Note: the PDK is modified. The flow below ran on IHP SG13G2 with a modified .lib file, in which the cells' delays, pin capacitances and power were randomly rescaled. The results are therefore not those of the original IHP SG13G2. The other PDK files (.lef, .gds, wire RC) are unchanged.

--- config.mk ---
export PLATFORM = ihp-sg13g2
export DESIGN_NAME = cube_seq
export DESIGN_NICKNAME = d
export VERILOG_FILES = /design/src/rtl/cube_pkg.sv /design/src/rtl/cube_seq_shift_add_step.sv /design/src/rtl/cube_seq.sv
export SDC_FILE = /design/constraint.sdc
export NUM_CORES = 1
export LEC_CHECK = 0
export BUFFER_PORTS_ARGS = -buffer_cell sg13g2_buf_2
export CAP_MARGIN = 30
export CORE_AREA = 20 20 153 156
export CTS_BUF_LIST = sg13g2_buf_4 sg13g2_buf_8
export DETAILED_ROUTE_END_ITERATION = 10
export DIE_AREA = 0 0 173 176
export LIB_FILES = /design/modified/sg13g2_stdcell_typ_1p20V_25C.lib
export PLACE_DENSITY = 0.81
export SLEW_MARGIN = 5
export SYNTH_ARGS = -nofsm -noshare
export SYNTH_HDL_FRONTEND = slang
export SYNTH_SLANG_ARGS = --single-unit
--- constraint.sdc ---
create_clock -name clk -period 2.5 [get_ports clk]
set_input_delay 0.5 -clock clk [delete_from_list [all_inputs] [get_ports clk]]
set_output_delay 0.5 -clock clk [all_outputs]
set_load 0.03 [all_outputs]
--- src/rtl/cube_pkg.sv ---
// Shared definitions for the sequential cube unit: FSM state encoding and
// the helper used to size the bit counter.
package cube_pkg;

    typedef enum logic [1:0] {
        IDLE = 2'd0,
        SQ   = 2'd1,
        CU   = 2'd2
    } state_t;

    // Ceiling log2, never less than 1 so a counter always has at least one bit.
    function automatic int clog2(input int n);
        int r;
        r = 0;
        while ((1 << r) < n) r++;
        return (r < 1) ? 1 : r;
    endfunction

endpackage : cube_pkg

--- src/rtl/cube_seq_shift_add_step.sv ---
// One step of an LSB-first shift-add multiplier: conditional accumulate,
// then shift the multiplicand left and the multiplier right.
module shift_add_step #(
    parameter int W = 24,
    parameter int M = 8
) (
    input  logic [W-1:0] acc,
    input  logic [W-1:0] mcand,
    input  logic [M-1:0] mplier,
    output logic [W-1:0] acc_nxt,
    output logic [W-1:0] mcand_nxt,
    output logic [M-1:0] mplier_nxt
);

    assign acc_nxt    = mplier[0] ? (acc + mcand) : acc;
    assign mcand_nxt  = mcand << 1;
    assign mplier_nxt = mplier >> 1;

endmodule : shift_add_step

--- src/rtl/cube_seq.sv ---
// Sequential cube unit: y = x^3 using one shared shift-add multiplier,
// first for x*x (SQ) and then for (x*x)*x (CU); latency is fixed at 2N cycles.
module cube_seq
    import cube_pkg::*;
#(
    parameter int N = 8
) (
    input  logic           clk,
    input  logic           rst,
    input  logic           start,
    input  logic [N-1:0]   x_b,
    output logic           busy,
    output logic           done,
    output logic [3*N-1:0] y_b
);

    localparam int W  = 3 * N;
    localparam int CW = clog2(N);
    localparam logic [CW-1:0] LAST = CW'(N - 1);

    state_t        state, state_nxt;
    logic [N-1:0]  a, a_nxt;
    logic [N-1:0]  mplier, mplier_nxt;
    logic [W-1:0]  mcand, mcand_nxt;
    logic [W-1:0]  acc, acc_nxt;
    logic [W-1:0]  y_nxt;
    logic [CW-1:0] cnt, cnt_nxt;
    logic          done_nxt;

    logic [W-1:0]  step_acc, step_mcand;
    logic [N-1:0]  step_mplier;

    // The upper N bits of the multiplicand stay zero throughout SQ, so the
    // full-width instance serves both phases.
    shift_add_step #(.W(W), .M(N)) u_step (
        .acc        (acc),
        .mcand      (mcand),
        .mplier     (mplier),
        .acc_nxt    (step_acc),
        .mcand_nxt  (step_mcand),
        .mplier_nxt (step_mplier)
    );

    assign busy = (state != IDLE);

    always_comb begin
        // NOTE: every output of this block gets a default first; a path that
        // left one unassigned would infer a latch.
        state_nxt  = state;
        a_nxt      = a;
        mplier_nxt = mplier;
        mcand_nxt  = mcand;
        acc_nxt    = acc;
        cnt_nxt    = cnt;
        y_nxt      = y_b;
        done_nxt   = 1'b0;

        unique case (state)
            IDLE: begin
                if (start) begin
                    a_nxt      = x_b;
                    mplier_nxt = x_b;
                    mcand_nxt  = W'(x_b);
                    acc_nxt    = '0;
                    cnt_nxt    = '0;
                    state_nxt  = SQ;
                end
            end
            SQ: begin
                acc_nxt    = step_acc;
                mcand_nxt  = step_mcand;
                mplier_nxt = step_mplier;
                cnt_nxt    = cnt + CW'(1);
                if (cnt == LAST) begin
                    // step_acc now holds x^2; restart the multiplier on it.
                    mplier_nxt = a;
                    mcand_nxt  = step_acc;
                    acc_nxt    = '0;
                    cnt_nxt    = '0;
                    state_nxt  = CU;
                end
            end
            CU: begin
                acc_nxt    = step_acc;
                mcand_nxt  = step_mcand;
                mplier_nxt = step_mplier;
                cnt_nxt    = cnt + CW'(1);
                if (cnt == LAST) begin
                    y_nxt     = step_acc;
                    done_nxt  = 1'b1;
                    cnt_nxt   = '0;
                    state_nxt = IDLE;
                end
            end
            default: state_nxt = IDLE;
        endcase
    end

    // NOTE: state registers use non-blocking assignments so every register
    // samples the pre-edge values, independent of statement order.
    always_ff @(posedge clk or negedge rst) begin
        if (!rst) begin
            state  <= IDLE;
            a      <= '0;
            mplier <= '0;
            mcand  <= '0;
            acc    <= '0;
            cnt    <= '0;
            y_b    <= '0;
            done   <= 1'b0;
        end else begin
            state  <= state_nxt;
            a      <= a_nxt;
            mplier <= mplier_nxt;
            mcand  <= mcand_nxt;
            acc    <= acc_nxt;
            cnt    <= cnt_nxt;
            y_b    <= y_nxt;
            done   <= done_nxt;
        end
    end

endmodule : cube_seq

--- ihp-sg13g2_excerpts/config.mk ---
# Excerpt of ihp-sg13g2/config.mk
# The design's config.mk overrides what is set with ?=.
export DONT_USE_CELLS += \
sg13g2_lgcp_1 \
sg13g2_sighold \
sg13g2_slgcp_1 \
sg13g2_dfrbp_2
export MIN_ROUTING_LAYER    ?= Metal2
export MAX_ROUTING_LAYER    ?= Metal5
--- ihp-sg13g2_excerpts/tech.lef ---
# Excerpt of ihp-sg13g2/lef/sg13g2_tech.lef
LAYER Metal1
  TYPE ROUTING ;
  DIRECTION HORIZONTAL ;
  PITCH 0.42 ;
  WIDTH 0.16 ;
END Metal1
LAYER Metal2
  TYPE ROUTING ;
  DIRECTION VERTICAL ;
  PITCH 0.48 ;
  WIDTH 0.20 ;
END Metal2
LAYER Metal3
  TYPE ROUTING ;
  DIRECTION HORIZONTAL ;
  PITCH 0.42 ;
  WIDTH 0.20 ;
END Metal3
LAYER Metal4
  TYPE ROUTING ;
  DIRECTION VERTICAL ;
  PITCH 0.48 ;
  WIDTH 0.20 ;
END Metal4
LAYER Metal5
  TYPE ROUTING ;
  DIRECTION HORIZONTAL ;
  PITCH 0.42 ;
  WIDTH 0.20 ;
END Metal5
# Excerpt of ihp-sg13g2/lef/sg13g2_stdcell.lef
SITE CoreSite
  CLASS CORE ;
  SIZE 0.48 BY 3.78 ;
END CoreSite
--- ihp-sg13g2_excerpts/setRC.tcl ---
# Excerpt of ihp-sg13g2/setRC.tcl
# kohm/um and pF/um, for estimates until the routed wires are extracted.
set_layer_rc -layer Metal2 -resistance 2.53519E-03 -capacitance 1.69121E-04
set_layer_rc -layer Metal3 -resistance 1.54329E-03 -capacitance 1.82832E-04
set_layer_rc -layer Metal4 -resistance 6.31424E-04 -capacitance 1.66454E-04
set_layer_rc -layer Metal5 -resistance 6.84051E-04 -capacitance 8.57431E-05
set_wire_rc -signal -resistance 2.07259E-03 -capacitance 1.73072E-04
set_wire_rc -clock -resistance 2.48603E-03 -capacitance 1.44812E-04
--- ihp-sg13g2_excerpts/modified/cells.lib ---
/* Modified .lib (not the original IHP SG13G2 values) */
/* An excerpt, not the whole library; the values are the modified ones that the flow read. Cells:
   for some kinds of gate, the type with the most instances after synthesis (run 1). Some cells of
   the worst setup path after layout (run 1) are included. Some of that path's arcs have their delay
   table, with only the index points near the path's slews and loads. Of an arc's conditions, only
   those that set its delay on the path are kept. The other tables are samples, cut to their first
   index points. Other cells, attributes and tables are omitted. */
/* /design/modified/sg13g2_stdcell_typ_1p20V_25C.lib (modified) */
library (sg13g2_stdcell_typ_1p20V_25C) {
  delay_model : table_lookup;
  capacitive_load_unit (1,pf);
  leakage_power_unit : "1pW";
  time_unit : "1ns";
  voltage_unit : "1V";
  nom_voltage : 1.2;
  power_lut_template (POWER_7x7ds1) {
    variable_1 : input_transition_time;
    variable_2 : total_output_net_capacitance;
  }
  lu_table_template (TIMING_DELAY_7x7ds1) {
    variable_1 : input_net_transition;
    variable_2 : total_output_net_capacitance;
  }
  power_lut_template (passive_POWER_7x1ds1) {
    variable_1 : input_transition_time;
  }
  cell (sg13g2_a21oi_1) {
    area : 9.072;
    cell_leakage_power : 119.056;
    pin (Y) {
      direction : "output";
      function : "!((A1*A2)+B1)";
      internal_power () {
        related_pin : "B1";
        rise_power (POWER_7x7ds1) {
          index_1 ("0.0186, 0.0966");
          index_2 ("0.001, 0.0234, 0.039");
          values ( \
            "0.00297645, 0.00357032, 0.00351554", \
            "0.00289756, 0.00324001, 0.00330376" \
          );
        }
      }
    }
    pin (A1) {
      direction : "input";
      capacitance : 0.00316462;
    }
    pin (A2) {
      direction : "input";
      capacitance : 0.00320196;
    }
    pin (B1) {
      direction : "input";
      capacitance : 0.0030222;
    }
  }
  cell (sg13g2_a22oi_1) {
    area : 10.8486;
    pin (Y) {
      direction : "output";
      function : "!((A1*A2)+(B1*B2))";
      timing () {
        related_pin : "B1";
        timing_sense : negative_unate;
        timing_type : combinational;
        when : "(A1 * !A2)";
        cell_rise (TIMING_DELAY_7x7ds1) {
          index_1 ("0.0186, 0.0966, 0.174");
          index_2 ("0.001, 0.0234");
          values ( \
            "0.065564, 0.217678", \
            "0.100733, 0.259011", \
            "0.124721, 0.298579" \
          );
        }
      }
    }
    pin (A1) {
      direction : "input";
      capacitance : 0.00325879;
    }
    pin (A2) {
      direction : "input";
      capacitance : 0.00325047;
    }
    pin (B1) {
      direction : "input";
      capacitance : 0.00318976;
    }
    pin (B2) {
      direction : "input";
      capacitance : 0.00316616;
    }
  }
  cell (sg13g2_and2_1) {
    area : 9.072;
    cell_leakage_power : 103.208;
    pin (X) {
      direction : "output";
      function : "(A*B)";
      timing () {
        related_pin : "A";
        timing_sense : positive_unate;
        timing_type : combinational;
        cell_rise (TIMING_DELAY_7x7ds1) {
          index_1 ("0.0186, 0.0966, 0.174");
          index_2 ("0.001, 0.0234");
          values ( \
            "0.0503861, 0.102662", \
            "0.0748503, 0.127866", \
            "0.0909044, 0.144548" \
          );
        }
      }
    }
    pin (A) {
      direction : "input";
      capacitance : 0.00366129;
    }
    pin (B) {
      direction : "input";
      capacitance : 0.00365201;
    }
  }
  cell (sg13g2_buf_1) {
    area : 7.2576;
    cell_leakage_power : 93.7694;
    pin (X) {
      direction : "output";
      function : "A";
      timing () {
        related_pin : "A";
        timing_sense : positive_unate;
        timing_type : combinational;
        cell_fall (TIMING_DELAY_7x7ds1) {
          index_1 ("0.0186, 0.0966, 0.174");
          index_2 ("0.001, 0.0234");
          values ( \
            "0.0653459, 0.133785", \
            "0.105997, 0.176249", \
            "0.130722, 0.202695" \
          );
        }
      }
    }
    pin (A) {
      direction : "input";
      capacitance : 0.00287451;
    }
  }
  cell (sg13g2_dfrbpq_1) {
    area : 48.9888;
    cell_leakage_power : 352.256;
    pin (Q) {
      direction : "output";
      function : "IQ";
    }
    pin (CLK) {
      direction : "input";
      capacitance : 0.00293586;
      internal_power () {
        rise_power (passive_POWER_7x1ds1) {
          index_1 ("0.0186, 0.0966");
          values ( \
            "0.0119305, 0.0115133" \
          );
        }
      }
    }
    pin (D) {
      direction : "input";
      capacitance : 0.0015048;
    }
    pin (RESET_B) {
      direction : "input";
      capacitance : 0.00539186;
    }
    ff (IQ,IQN) {
      clear : "RESET_B'";
      clocked_on : "CLK";
      next_state : "D";
    }
  }
  cell (sg13g2_dfrbpq_2) {
    area : 50.8032;
    pin (Q) {
      direction : "output";
      function : "IQ";
      timing () {
        related_pin : "CLK";
        timing_sense : non_unate;
        timing_type : rising_edge;
        cell_fall (TIMING_DELAY_7x7ds1) {
          index_1 ("0.0186, 0.0966");
          index_2 ("0.001, 0.0468");
          values ( \
            "0.191815, 0.263544", \
            "0.235029, 0.306675" \
          );
        }
      }
    }
    pin (CLK) {
      direction : "input";
      capacitance : 0.0029458;
    }
    pin (D) {
      direction : "input";
      capacitance : 0.00150868;
    }
    pin (RESET_B) {
      direction : "input";
      capacitance : 0.00543856;
    }
    ff (IQ,IQN) {
      clear : "RESET_B'";
      clocked_on : "CLK";
      next_state : "D";
    }
  }
  cell (sg13g2_inv_1) {
    area : 5.4432;
    cell_leakage_power : 57.9629;
    pin (Y) {
      direction : "output";
      function : "!(A)";
      timing () {
        related_pin : "A";
        timing_sense : negative_unate;
        timing_type : combinational;
        cell_rise (TIMING_DELAY_7x7ds1) {
          index_1 ("0.0186, 0.0966");
          index_2 ("0.001, 0.0234, 0.039");
          values ( \
            "0.0257059, 0.106121, 0.160171", \
            "0.0497917, 0.159224, 0.215427" \
          );
        }
      }
    }
    pin (A) {
      direction : "input";
      capacitance : 0.00338359;
    }
  }
  cell (sg13g2_mux2_1) {
    area : 18.144;
    cell_leakage_power : 177.364;
    pin (X) {
      direction : "output";
      function : "(!S*A0)+(S*A1)";
      timing () {
        related_pin : "A0";
        timing_sense : positive_unate;
        timing_type : combinational;
        cell_rise (TIMING_DELAY_7x7ds1) {
          index_1 ("0.0186, 0.0966, 0.174");
          index_2 ("0.001, 0.0234, 0.039");
          values ( \
            "0.0629876, 0.119291, 0.154682", \
            "0.0913016, 0.14787, 0.183338", \
            "0.110569, 0.16785, 0.203431" \
          );
        }
      }
    }
    pin (A0) {
      direction : "input";
      capacitance : 0.00347569;
    }
    pin (A1) {
      direction : "input";
      capacitance : 0.00360576;
    }
    pin (S) {
      direction : "input";
      capacitance : 0.00631289;
    }
  }
  cell (sg13g2_nand2_1) {
    area : 7.2576;
    cell_leakage_power : 63.3716;
    pin (Y) {
      direction : "output";
      function : "!(A*B)";
    }
    pin (A) {
      direction : "input";
      capacitance : 0.00380943;
    }
    pin (B) {
      direction : "input";
      capacitance : 0.00393112;
    }
  }
  cell (sg13g2_nand3_1) {
    area : 9.072;
    pin (Y) {
      direction : "output";
      function : "!(A*B*C)";
      timing () {
        related_pin : "A";
        timing_sense : negative_unate;
        timing_type : combinational;
        cell_fall (TIMING_DELAY_7x7ds1) {
          index_1 ("0.174, 0.3294, 0.6408");
          index_2 ("0.001, 0.0234, 0.039");
          values ( \
            "0.112179, 0.330551, 0.455584", \
            "0.141671, 0.407681, 0.545122", \
            "0.184511, 0.526213, 0.690713" \
          );
        }
      }
    }
    pin (A) {
      direction : "input";
      capacitance : 0.0038013;
    }
    pin (B) {
      direction : "input";
      capacitance : 0.00397253;
    }
    pin (C) {
      direction : "input";
      capacitance : 0.0039325;
    }
  }
  cell (sg13g2_nor2_1) {
    area : 7.2576;
    cell_leakage_power : 83.7527;
    pin (Y) {
      direction : "output";
      function : "!(A+B)";
      timing () {
        related_pin : "A";
        timing_sense : negative_unate;
        timing_type : combinational;
        cell_rise (TIMING_DELAY_7x7ds1) {
          index_1 ("0.0186, 0.0966");
          index_2 ("0.001, 0.0234, 0.039");
          values ( \
            "0.0406895, 0.167729, 0.254815", \
            "0.0636423, 0.197919, 0.285297" \
          );
        }
      }
    }
    pin (A) {
      direction : "input";
      capacitance : 0.00304068;
    }
    pin (B) {
      direction : "input";
      capacitance : 0.00291906;
    }
  }
  cell (sg13g2_o21ai_1) {
    area : 9.072;
    cell_leakage_power : 89.9144;
    pin (Y) {
      direction : "output";
      function : "!((A1+A2)*B1)";
      timing () {
        related_pin : "A1";
        timing_sense : negative_unate;
        timing_type : combinational;
        cell_rise (TIMING_DELAY_7x7ds1) {
          index_1 ("0.0966, 0.174, 0.3294");
          index_2 ("0.001, 0.0234, 0.039");
          values ( \
            "0.133488, 0.358445, 0.509141", \
            "0.159438, 0.397271, 0.548519", \
            "0.196252, 0.468329, 0.625927" \
          );
        }
      }
      internal_power () {
        related_pin : "B1";
        rise_power (POWER_7x7ds1) {
          index_1 ("0.0186, 0.0966, 0.174");
          index_2 ("0.001, 0.0234, 0.039");
          values ( \
            "0.00205411, 0.00267701, 0.00266777", \
            "0.00186809, 0.00239073, 0.002438", \
            "0.00204793, 0.00221528, 0.00238067" \
          );
        }
      }
    }
    pin (A1) {
      direction : "input";
      capacitance : 0.00387728;
    }
    pin (A2) {
      direction : "input";
      capacitance : 0.00384169;
    }
    pin (B1) {
      direction : "input";
      capacitance : 0.00369107;
    }
  }
  cell (sg13g2_or3_1) {
    area : 12.7008;
    cell_leakage_power : 151.185;
    pin (X) {
      direction : "output";
      function : "(A+B+C)";
      timing () {
        related_pin : "A";
        timing_sense : positive_unate;
        timing_type : combinational;
        cell_rise (TIMING_DELAY_7x7ds1) {
          index_1 ("0.0186, 0.0966, 0.174");
          index_2 ("0.001, 0.0234");
          values ( \
            "0.0568096, 0.116333", \
            "0.092789, 0.15266", \
            "0.11725, 0.178082" \
          );
        }
      }
    }
    pin (A) {
      direction : "input";
      capacitance : 0.00350221;
    }
    pin (B) {
      direction : "input";
      capacitance : 0.0034123;
    }
    pin (C) {
      direction : "input";
      capacitance : 0.00324416;
    }
  }
  cell (sg13g2_xnor2_1) {
    area : 14.5152;
    cell_leakage_power : 186.976;
    pin (Y) {
      direction : "output";
      function : "!(A^B)";
      timing () {
        related_pin : "A";
        timing_sense : non_unate;
        timing_type : combinational;
        cell_rise (TIMING_DELAY_7x7ds1) {
          index_1 ("0.0966, 0.174");
          index_2 ("0.001, 0.0234");
          values ( \
            "0.0647309, 0.172681", \
            "0.0782473, 0.19463" \
          );
        }
      }
    }
    pin (A) {
      direction : "input";
      capacitance : 0.0059591;
    }
    pin (B) {
      direction : "input";
      capacitance : 0.00539361;
    }
  }
}
Results with the modified .lib:
# Use of the excerpt's cells after synthesis (run 1)

Instances and area:

| cell                          | count | area (sq um) |
|---|---|---|
| dfrbpq_1                      | 94    | 4604.9 |
| o21ai_1                       | 63    | 571.5 |
| a21oi_1                       | 61    | 553.4 |
| nor2_1                        | 57    | 413.7 |
| nand2_1                       | 56    | 406.4 |
| inv_1                         | 46    | 250.4 |
| buf_1                         | 42    | 304.8 |
| a22oi_1                       | 40    | 433.9 |
| xnor2_1                       | 33    | 479.0 |
| mux2_1                        | 23    | 417.3 |
| nand3_1                       | 23    | 208.7 |
| and2_1                        | 12    | 108.9 |
| or3_1                         | 6     | 76.2 |
| types not in the excerpt (19) | 146   | 1736.4 |
| all cells                     | 702   | 10565.6 |

# Cell delays on the worst setup path of the routed design (run 1)

Extracted parasitics: loads include the wires, and delays are computed at the effective capacitance, not at the whole load.

Path type: reg2reg
Launch clock arrival: 0.4735 ns

Arc by arc:

| cell     | pins   | edges      | wire delay to the input (ns) | input slew (ns) | load capacitance (pF) | arc delay (ns) | arrival at the output (ns) |
|---|---|---|---|---|---|---|---|
| dfrbpq_2 | CLK->Q | rise->fall | 0.0000                       | 0.0476          | 0.0282                | 0.2502         | 0.7237 |
| a21oi_1  | A2->Y  | fall->rise | 0.0003                       | 0.0640          | 0.0050                | 0.1094         | 0.8335 |
| o21ai_1  | A1->Y  | rise->fall | 0.0000                       | 0.0841          | 0.0127                | 0.1712         | 1.0048 |
| o21ai_1  | A2->Y  | fall->rise | 0.0001                       | 0.1320          | 0.0093                | 0.2243         | 1.2292 |
| o21ai_1  | B1->Y  | rise->fall | 0.0001                       | 0.1884          | 0.0192                | 0.2479         | 1.4771 |
| o21ai_1  | A1->Y  | fall->rise | 0.0003                       | 0.2131          | 0.0138                | 0.3093         | 1.7867 |
| nand3_1  | A->Y   | rise->fall | 0.0002                       | 0.2509          | 0.0038                | 0.1567         | 1.9435 |
| buf_2    | A->X   | fall->fall | 0.0000                       | 0.1226          | 0.0212                | 0.1651         | 2.1086 |
| buf_1    | A->X   | fall->fall | 0.0004                       | 0.0580          | 0.0070                | 0.1043         | 2.2134 |
| nand3b_1 | C->Y   | fall->rise | 0.0001                       | 0.0394          | 0.0083                | 0.0810         | 2.2944 |
| xnor2_1  | A->Y   | rise->rise | 0.0001                       | 0.0987          | 0.0206                | 0.1594         | 2.4539 |
| nand2_1  | B->Y   | rise->fall | 0.0002                       | 0.1707          | 0.0040                | 0.1173         | 2.5714 |
| a22oi_1  | B1->Y  | fall->rise | 0.0000                       | 0.0872          | 0.0030                | 0.1107         | 2.6821 |

Arrival time: 2.6821 ns
Data required time: 2.8190 ns
Path slack: 0.1368 ns

Results with the modified .lib:
==> results of run 1 <==
registers in the layout, summed over array words and instances (netlist names):
signal,flops
acc,24
mcand,24
y_b,24
a,8
mplier,8
cnt,3
state,2
done,1
path summary, 6_finish.rpt:
check                                 to  slack (ns)  depth (start not counted)
max in group asynchronous        acc[14]        1.47                          3
worst max-delay path            mcand[6]        0.14                         12
worst min-delay path                a[1]        0.23                          2
min in group asynchronous         y_b[1]        0.29                          1
worst min register to register   y_b[15]        0.34                          1
worst max register to register  mcand[6]        0.14                         12
timing repair:
item                                    4_1_cts  5_1_grt
gates resized for setup                       0        6
endpoints found under the setup margin        0       22
setup buffers                                 0        9
endpoints found under the hold margin         0        0
layout make-up:
class | instances | area share [%]
clock buffer | 17 | 3.385
clock inverter | 2 | 0.09403
inverter | 46 | 2.163
multi-input combinational | 511 | 45.68
sequential | 94 | 39.84
timing repair buffer | 130 | 8.839
per-layer routing:
metal	global-route usage [%]	vias up	wire, microns
Metal1	-	2739	-
Metal2	25.08	2554	11110
Metal3	13.28	209	8652
Metal4	0.2557	0	1184
Metal5	0	-	0
cell usage in the layout, fill, tap and decap left out, types with 8 or more instances in the layout:
cell and count:
a21oi_1 59, nor3_1 30, xor2_1 8, nand2_1 56
nand2b_1 15, buf_2 44, inv_1 48, a21o_1 31
mux2_1 23, and2_1 12, nor2_1 57, a22oi_1 40
buf_8 16, o21ai_1 63, a221oi_1 19, nand3_1 23
buf_1 86, xnor2_1 33, dfrbpq_1 90, nand4_1 8
cell families after synthesis:
group / count (synthesis) / synth area share (%)
compound gates: 215 / 21.23
mux: 24 / 4.139
flops: 94 / 43.58
xor+xnor: 41 / 5.633
buf+inv: 97 / 6.474
simple gates: 231 / 18.94
synth_stat cells:
cell type,count,area share [%]
nand3b_1,4,0.48
xnor2_1,33,4.5
nor4_1,3,0.31
nand2_1,56,3.8
nand4_1,8,0.82
and2_1,12,1.0
dfrbpq_1,94,44
xor2_1,8,1.1
a21oi_1,61,5.2
and3_1,4,0.48
or3_1,6,0.72
o21ai_1,63,5.4
buf_1,42,2.9
nor3_1,30,2.6
nor2_1,57,3.9
nand3_1,23,2.0
buf_4,6,0.82
or2_1,6,0.52
a21oi_2,1,0.14
a21o_1,31,3.7
buf_8,1,0.22
nor2b_1,2,0.17
buf_2,2,0.17
mux2_1,23,3.9
and4_1,2,0.27
nor4_2,2,0.41
a22oi_1,40,4.1
inv_1,46,2.4
a221oi_1,19,2.6
nand2b_1,15,1.3
mux2_2,1,0.19
nor2b_2,1,0.12
per-stage QoR:
step                total power [W]  worst slack [ns]  hold WS [ns]  cells
floorplan                  0.005541            0.3107        0.3121    702
global placement           0.006162            0.1782        0.3240    772
detailed placement         0.006268            0.1233        0.3246    772
CTS                        0.007204           0.09244        0.2070    791
global route               0.007649          -0.01250        0.1934    800
finish                     0.007277            0.1368        0.2256    800
power by group:
part,internal (W),switching (W)
Clock,0.000530,0.000408
Combinational,0.00121,0.00163
Sequential,0.00309,0.000415
Total,0.00482,0.00245
worst max-delay path, cell delays in order (launching register included):
cell,delay [ns]
dfrbpq_2,0.25
a21oi_1,0.11
o21ai_1,0.17
o21ai_1,0.22
o21ai_1,0.25
o21ai_1,0.31
nand3_1,0.16
buf_2,0.17
buf_1,0.10
nand3b_1,0.08
xnor2_1,0.16
nand2_1,0.12
a22oi_1,0.11
==> results.sh, run 1 <==
export IMPL_final_period_utilization_pct=94.53
export IMPL_syn_area_per_cell_sq_um=15.05
export IMPL_start_util_pct=60.29
export IMPL_tap_cells=0
export IMPL_synth_cell_type_count=32
export IMPL_worstPathArrival_ns=2.68
export IMPL_antenna_left=0
export IMPL_min_period_ns=2.363
export IMPL_vias_per_cell=6.878
export IMPL_min_from="x_b[1]"
export IMPL_fin_area_sq_um=11580
export IMPL_grt_pass1_vias=5276
export IMPL_cp_start_kind="flop"
export IMPL_worst_setup_path_type="reg -> reg"
export IMPL_fmax_ghz=0.4232
export IMPL_drive_gt1_share_pct=9.000
export IMPL_report_final_slew_viol_count=0
export IMPL_antenna_found_initial=0
export IMPL_place_gp_congestion=0.5084
export IMPL_dpl_instance_area_sq_um=11090
export IMPL_end_kind="flop"
export IMPL_syn_area_sq_um=10570
export IMPL_firstDrtPassIters=5
export IMPL_areaGrowthSynthToFinish_pct=9.564
export IMPL_num_antenna_cells=0
export IMPL_drv_fanout=1
export IMPL_multi_input_area_sq_um=5289
export IMPL_drtIter0Drc=349
export IMPL_worst_pin_slew_ns=0.4431
export IMPL_synth_fp_nets=713
export IMPL_grt_use_total_pct=9.262
export IMPL_hp_class="in -> reg"
export IMPL_dieArea_sq_um=30450
export IMPL_clockBufferDepth=2
export IMPL_crit_fanout=6
export IMPL_powerDensity_nw_per_um2=628.5
export IMPL_drc_errors=0
export IMPL_cp_required_ns=2.82
export IMPL_r2r_start="acc[2]"
export IMPL_synthCells=702
export IMPL_cts_sinks=94
export IMPL_cts_tree="built"
export IMPL_hold_buffers=0
export IMPL_pin_count=37
export IMPL_hpwl_microns=15840
export IMPL_routedWlPerCell_microns=26.18
export IMPL_num_vias=5502
export IMPL_root_buffer="buf_4"
export IMPL_finalSetupTns_ns=0
export IMPL_wirelength_microns=20940
export IMPL_seq_area_sq_um=4612
export IMPL_grt_max_degree=17
export IMPL_p_leak_nw=431.3
export IMPL_clk_latency_ns=0.48
export IMPL_cts_buffers=17
export IMPL_post_route_util_pct=66.06
export IMPL_skew_ns=0.009036
export IMPL_max_vdd_ir_drop_mv=5.240
export IMPL_rsz0062_at_grt="true"
export IMPL_io_buffers=36
export IMPL_status="finished with violations"
export IMPL_die_width_microns=173
export IMPL_die_y_microns=176
export IMPL_ys_seq_elements=94
export IMPL_synth_warnings=1
export IMPL_violations="max-fanout violations"
export IMPL_grt_pass1_wl_microns=33540
export IMPL_rows=35
export IMPL_relSlewSlack_pct=82.33
export IMPL_hold_viol_final=0
export IMPL_setup_viol=0
export IMPL_nets=811
export IMPL_ys_seq_area_share_pct=43.58
export IMPL_maxCapViolCount=0
export IMPL_fillCellCount=856
export IMPL_grt_ovfl_total=0
export IMPL_core_sq_um=17530
export IMPL_clk_pin_slew_worst_paths_ns=0.05
export IMPL_htree_levels=4
export IMPL_crit_path_start="acc[2]"
Power figures use the tool's default switching activity.
==> inputs of run 2 (changes only) <==
--- a/config.mk
+++ b/config.mk
@@ -5,12 +5,13 @@
 export SDC_FILE = /design/constraint.sdc
 export NUM_CORES = 1
 export LEC_CHECK = 0
+export ABC_AREA = 1
 export BUFFER_PORTS_ARGS = -buffer_cell sg13g2_buf_2
 export CAP_MARGIN = 30
-export CORE_AREA = 20 20 153 156
+export CORE_AREA = 20 20 147 150
 export CTS_BUF_LIST = sg13g2_buf_4 sg13g2_buf_8
 export DETAILED_ROUTE_END_ITERATION = 10
-export DIE_AREA = 0 0 173 176
+export DIE_AREA = 0 0 167 170
 export LIB_FILES = /design/modified/sg13g2_stdcell_typ_1p20V_25C.lib
 export PLACE_DENSITY = 0.81
 export SLEW_MARGIN = 5
Results with the modified .lib:
==> results.sh, run 2 <==
export IMPL_num_vias=4284
export IMPL_pin_count=37
export IMPL_clk_latency_ns=0.47
export IMPL_ys_seq_elements=94
export IMPL_worstPathArrival_ns=2.66
export IMPL_drive_gt1_share_pct=15.94
export IMPL_syn_area_per_cell_sq_um=15.31
export IMPL_grt_max_degree=17
export IMPL_synth_top_cell_by_area="dfrbpq_1"
export IMPL_vias_per_cell=6.042
export IMPL_fillCellCount=766
export IMPL_powerDensity_nw_per_um2=679.0
export IMPL_crit_fanout=4
export IMPL_cts_buffers=17
export IMPL_areaGrowthSynthToFinish_pct=9.249
export IMPL_synth_warnings=1
export IMPL_grt_use_total_pct=7.804
export IMPL_drc_errors=0
export IMPL_post_route_util_pct=66.02
export IMPL_final_setup_worst_slack_ns=0.1783
export IMPL_core_sq_um=15810
export IMPL_p_leak_nw=397.2
export IMPL_drtIter0Drc=210
export IMPL_final_common_cell="inv_1"
export IMPL_preCtsSetupSlack_ns=0.1470
export IMPL_grt_pass1_vias=4320
export IMPL_num_antenna_cells=0
export IMPL_tap_cells=0
export IMPL_io_buffers=36
export IMPL_clk_pin_slew_worst_paths_ns=0.05
export IMPL_hold_viol_final=0
export IMPL_dieArea_sq_um=28390
export IMPL_nets=720
export IMPL_max_vdd_ir_drop_mv=9.842
export IMPL_antenna_left=0
export IMPL_finalSetupTns_ns=0
export IMPL_synth_flop_cell="dfrbpq_1"
export IMPL_die_width_microns=167
export IMPL_rows=33
export IMPL_place_gp_congestion=0.4903
export IMPL_cpPeakStageDelay_ns=0.26
export IMPL_hp_class="in -> reg"
export IMPL_violations="max-fanout violations"
export IMPL_antenna_found_initial=0
export IMPL_maxCapViolCount=0
export IMPL_cp_required_ns=2.84
export IMPL_final_cell_mix="inv_1 (118), nor2_1 (108), dfrbpq_1 (89)"
export IMPL_relSlewSlack_pct=81.06
export IMPL_reg_top3="acc x24, mcand x24, y_b x24"
export IMPL_end_kind="flop"
export IMPL_ys_seq_area_share_pct=48.21
export IMPL_min_path_cells=2
export IMPL_final_period_utilization_pct=92.87
export IMPL_fmax_ghz=0.4307
export IMPL_htree_levels=4
export IMPL_start_util_pct=60.43
export IMPL_cp_start_kind="flop"
export IMPL_grt_ovfl_total=0
export IMPL_report_final_slew_viol_count=0
export IMPL_worst_path_max_delay_cell="dfrbpq_1"
export IMPL_cts_tree="built"
export IMPL_syn_area_sq_um=9553
export IMPL_synth_cell_type_count=25
export IMPL_skew_ns=0.008137
export IMPL_root_buffer="buf_4"
export IMPL_clockBufferDepth=2
export IMPL_die_y_microns=170
export IMPL_synthCells=624
export IMPL_drv_fanout=1
export IMPL_finalPower_w=0.007087
export IMPL_synthTopCellsByArea="dfrbpq_1 (48%), nor2_1 (8.2%), inv_1 (6.6%)"
export IMPL_worst_pin_slew_ns=0.4749
export IMPL_setup_viol=0
export IMPL_routedWlPerCell_microns=22.45
export IMPL_synth_most_common_cell="inv_1"
export IMPL_cts_sinks=94
export IMPL_grt_pass1_wl_microns=26240
export IMPL_worst_setup_path_type="reg -> reg"
export IMPL_cp_common_cell="nor2b_2"
export IMPL_synth_top_area_share_pct=48.21
export IMPL_reg2reg_depth=28
export IMPL_ys_top_cells_by_count="inv_1 (116), nor2_1 (108), dfrbpq_1 (94)"
export IMPL_min_period_ns=2.322
export IMPL_wirelength_microns=15910
export IMPL_hpwl_microns=12140
export IMPL_hold_slack_ns=0.2366
export IMPL_synth_fp_nets=635
export IMPL_firstDrtPassIters=4
export IMPL_status="finished with violations"
export IMPL_reg2reg_slack_ns=0.18
[run 2: stage by stage]
stage | instances | area, sq um
final | 709 | 10440
after global routing | 709 | 10440
after CTS | 705 | 10390
after detailed placement | 686 | 9992
after global placement | 686 | 9992
after floorplan | 624 | 9553
[run 2: worst max-delay path, delay by kind of cell, from the launching register on]
kind / cells / cell delay [ns]
XOR/XNOR: 2 / 0.21
AND/OR/NAND/NOR: 25 / 1.72
buffers and inverters: 1 / 0.04
flip-flops: 1 / 0.26
[run 2: cells by family after synthesis]
logic type / share of synthesized area, %
and+or+nand+nor: 19.70
buffers and inverters: 9.669
AOI/OAI and AO/OA: 13.30
DFF: 48.21
xor gates and xnor gates: 4.559
muxes: 4.559
[run 2: worst paths after layout]
check	startpoint	to
max in group asynchronous	rst	state[1]
setup / recovery	acc[2]	mcand[22]
min in group asynchronous	rst	mcand[22]
setup reg to reg	acc[2]	mcand[22]
hold / removal	x_b[4]	a[4]
hold reg to reg	y_b[14]	y_b[14]
[run 2: layout make-up]
class / instances / area (sq um) / share of cell area (%)
sequential: 94 / 4614 / 44.21
multi-input combinational: 388 / 4028 / 38.60
timing repair buffer: 89 / 738.5 / 7.076
inverter: 119 / 653.2 / 6.259
clock buffer: 17 / 391.9 / 3.755
clock inverter: 2 / 10.89 / 0.1043
[run 2: routing by layer]
| metal | routed length, microns | share of wire (%) | GRT usage, % | vias to the layer above |
|---|---|---|---|---|
| Metal3 | 7172 | 45 | 12.56 | 100 |
| Metal4 | 562 | 3.5 | 0.1127 | 2 |
| Metal5 | 15 | 0.094 | 0 | - |
| Metal1 | - | - | - | 2257 |
| Metal2 | 8164 | 51 | 19.42 | 1925 |
[run 2: timing repair]
action | in CTS | in global routing
resized for setup | 0 | 6
endpoints found under the setup margin | 0 | 9
setup buffers | 0 | 4
hold endpoints to repair | 0 | 0
hold buffers | 0 | 0
[run 2: power by group]
part	switching, W	internal [W]	total [W]
Combinational	0.00154	0.00127	0.00281
Clock	0.000392	0.000530	0.000922
Sequential	0.000289	0.00307	0.00336
Total	0.00222	0.00486	0.00709
==> inputs of run 3 (changes only) <==
--- a/config.mk
+++ b/config.mk
@@ -5,15 +5,16 @@
 export SDC_FILE = /design/constraint.sdc
 export NUM_CORES = 1
 export LEC_CHECK = 0
-export ABC_AREA = 1
+export ABC_AREA = 0
 export BUFFER_PORTS_ARGS = -buffer_cell sg13g2_buf_2
 export CAP_MARGIN = 30
-export CORE_AREA = 20 20 147 150
+export CORE_AREA = 18 18 151 154
 export CTS_BUF_LIST = sg13g2_buf_4 sg13g2_buf_8
 export DETAILED_ROUTE_END_ITERATION = 10
-export DIE_AREA = 0 0 167 170
+export DIE_AREA = 0 0 169 172
 export LIB_FILES = /design/modified/sg13g2_stdcell_typ_1p20V_25C.lib
 export PLACE_DENSITY = 0.81
+export SKIP_LAST_GASP = 1
 export SLEW_MARGIN = 5
 export SYNTH_ARGS = -nofsm -noshare
 export SYNTH_HDL_FRONTEND = slang
Results with the modified .lib:
==> results.sh, run 3 (synthesized netlist as in run 1, its figures left out) <==
export IMPL_status="finished with violations"
export IMPL_violations="max-fanout violations"
export IMPL_cts_tree="built"
export IMPL_cp_required_ns=2.83
export IMPL_hold_viol_final=0
export IMPL_tap_cells=0
export IMPL_antenna_found_initial=0
export IMPL_seq_area_sq_um=4607
export IMPL_fin_area_sq_um=11610
export IMPL_crit_chain="a22oi_1 > nand3_1 > nor4_1 > or3_1 > nor2b_2 > o21ai_1 > o21ai_1 > xnor2_1 > nand4_1 > nand3_1"
export IMPL_antenna_left=0
export IMPL_r2r_start="acc[7]"
export IMPL_final_period_utilization_pct=94.39
export IMPL_crit_fanout=6
export IMPL_clk_pin_slew_worst_paths_ns=0.05
export IMPL_routedWlPerCell_microns=25.79
export IMPL_grt_use_total_pct=9.903
export IMPL_drive_gt1_share_pct=8.479
export IMPL_cts_sinks=94
export IMPL_drc_errors=0
export IMPL_instances_no_fill=802
export IMPL_critPathTopFamily="simple AND/OR/NAND/NOR gates"
export IMPL_grt_pass1_vias=5438
export IMPL_fillCellCount=864
export IMPL_worst_path_max_delay_cell="o21ai_1"
export IMPL_final_common_cell="dfrbpq_1"
export IMPL_num_vias=5610
export IMPL_place_gp_congestion=0.4744
export IMPL_dieArea_sq_um=29070
export IMPL_die_width_microns=169
export IMPL_dp_cells=779
export IMPL_fmax_ghz=0.4238
export IMPL_clk_latency_ns=0.48
export IMPL_nets=813
export IMPL_pin_count=37
export IMPL_rows=35
export IMPL_powerDensity_nw_per_um2=624.8
export IMPL_areaGrowthSynthToFinish_pct=9.908
export IMPL_start_util_pct=60.29
export IMPL_path_buf_inv=0
export IMPL_root_buffer="buf_4"
export IMPL_drtIter0Drc=447
export IMPL_num_antenna_cells=0
export IMPL_worst_setup_path_type="reg -> reg"
export IMPL_worst_pin_slew_ns=0.5911
export IMPL_firstDrtPassIters=5
export IMPL_die_y_microns=172
export IMPL_hpwl_microns=15990
export IMPL_final_cell_mix="dfrbpq_1 (93), buf_1 (88), o21ai_1 (63)"
export IMPL_clockBufferDepth=2
export IMPL_worstPathArrival_ns=2.69
export IMPL_relSlewSlack_pct=76.42
export IMPL_min_from="x_b[1]"
export IMPL_end_kind="flop"
export IMPL_cpPeakStageDelay_ns=0.32
export IMPL_final_setup_worst_slack_ns=0.1401
export IMPL_cts_buffers=17
export IMPL_multi_input_area_sq_um=5282
export IMPL_io_buffers=36
export IMPL_max_vdd_ir_drop_mv=7.549
export IMPL_report_final_slew_viol_count=0
export IMPL_min_period_ns=2.360
export IMPL_hp_class="in -> reg"
export IMPL_drv_fanout=1
export IMPL_grt_ovfl_total=0
export IMPL_skew_ns=0.005802
export IMPL_setup_viol=0
export IMPL_grt_pass1_wl_microns=33840
export IMPL_vias_per_cell=6.995
export IMPL_maxCapViolCount=0
export IMPL_preCtsSetupSlack_ns=0.07766
export IMPL_p_leak_nw=430.2
export IMPL_htree_levels=4
export IMPL_rsz0062_at_grt="true"
export IMPL_core_sq_um=17530
export IMPL_reg_top3="acc x24, mcand x24, y_b x24"
export IMPL_hold_buffers=0
export IMPL_dpl_instance_area_sq_um=11170
export IMPL_cp_start_kind="flop"
export IMPL_grt_max_degree=17
export IMPL_finalPower_w=0.007257
export IMPL_crit_path_start="acc[7]"
export IMPL_wirelength_microns=20680
[run 3: cell count changes in the layout (fill, tap and decap cells not counted), moves of 17 or more]
cell and change:
inv_1 -70, o21ai_1 +63, nor2_1 -51, buf_1 +42
nand2_1 +31, a21o_1 +30, nor2b_2 -28, nor3_1 +23
nand3_1 +22, xnor2_1 +17
[run 3: power by group]
group,internal [W],total [W],switching (W)
clock,0.000531,0.000943,0.000412
sequential,0.00308,0.00350,0.000417
combinational,0.00121,0.00282,0.00160
total,0.00482,0.00726,0.00243
[run 3: per-stage QoR]
stage | TNS (ns) | util, % | hold slack, ns
2_1_floorplan | 0 | - | 0.3121
3_3_place_gp | 0 | 63.75 | 0.3240
3_5_place_dp | 0 | 63.75 | 0.3250
4_1_cts | 0 | 66.05 | 0.1964
5_1_grt | -0.1591 | 66.26 | 0.1852
6_report | 0 | 66.26 | 0.2173
[run 3: per-layer routing]
metal	routed length (microns)	share of wire (%)	track usage [%]
Metal2	10540	51	26.95
Metal3	8481	41	13.80
Metal4	1611	7.8	0.7071
Metal5	45	0.22	0
[run 3: worst paths after layout]
check                           depth (start not counted)  slack, ns  endpoint
worst max-delay path                                   10       0.14   acc[17]
worst min-delay path                                    2       0.22      a[1]
worst max register to register                         10       0.14   acc[17]
worst min register to register                          1       0.34    y_b[3]
max in group asynchronous                               3       1.53  mcand[9]
min in group asynchronous                               1       0.28      a[0]
[run 3: timing repair]
item,4_1_cts,5_1_grt
resized for setup,0,2
setup buffers,0,4
setup endpoints to repair,0,22
[run 3: layout make-up]
cell class / instances / share of cell area [%]
clock buffers: 17 / 3.374
clock inverters: 2 / 0.09374
repair buffers: 132 / 9.233
multi-input cells: 511 / 45.48
flip-flops and latches: 94 / 39.67
inverters: 46 / 2.156
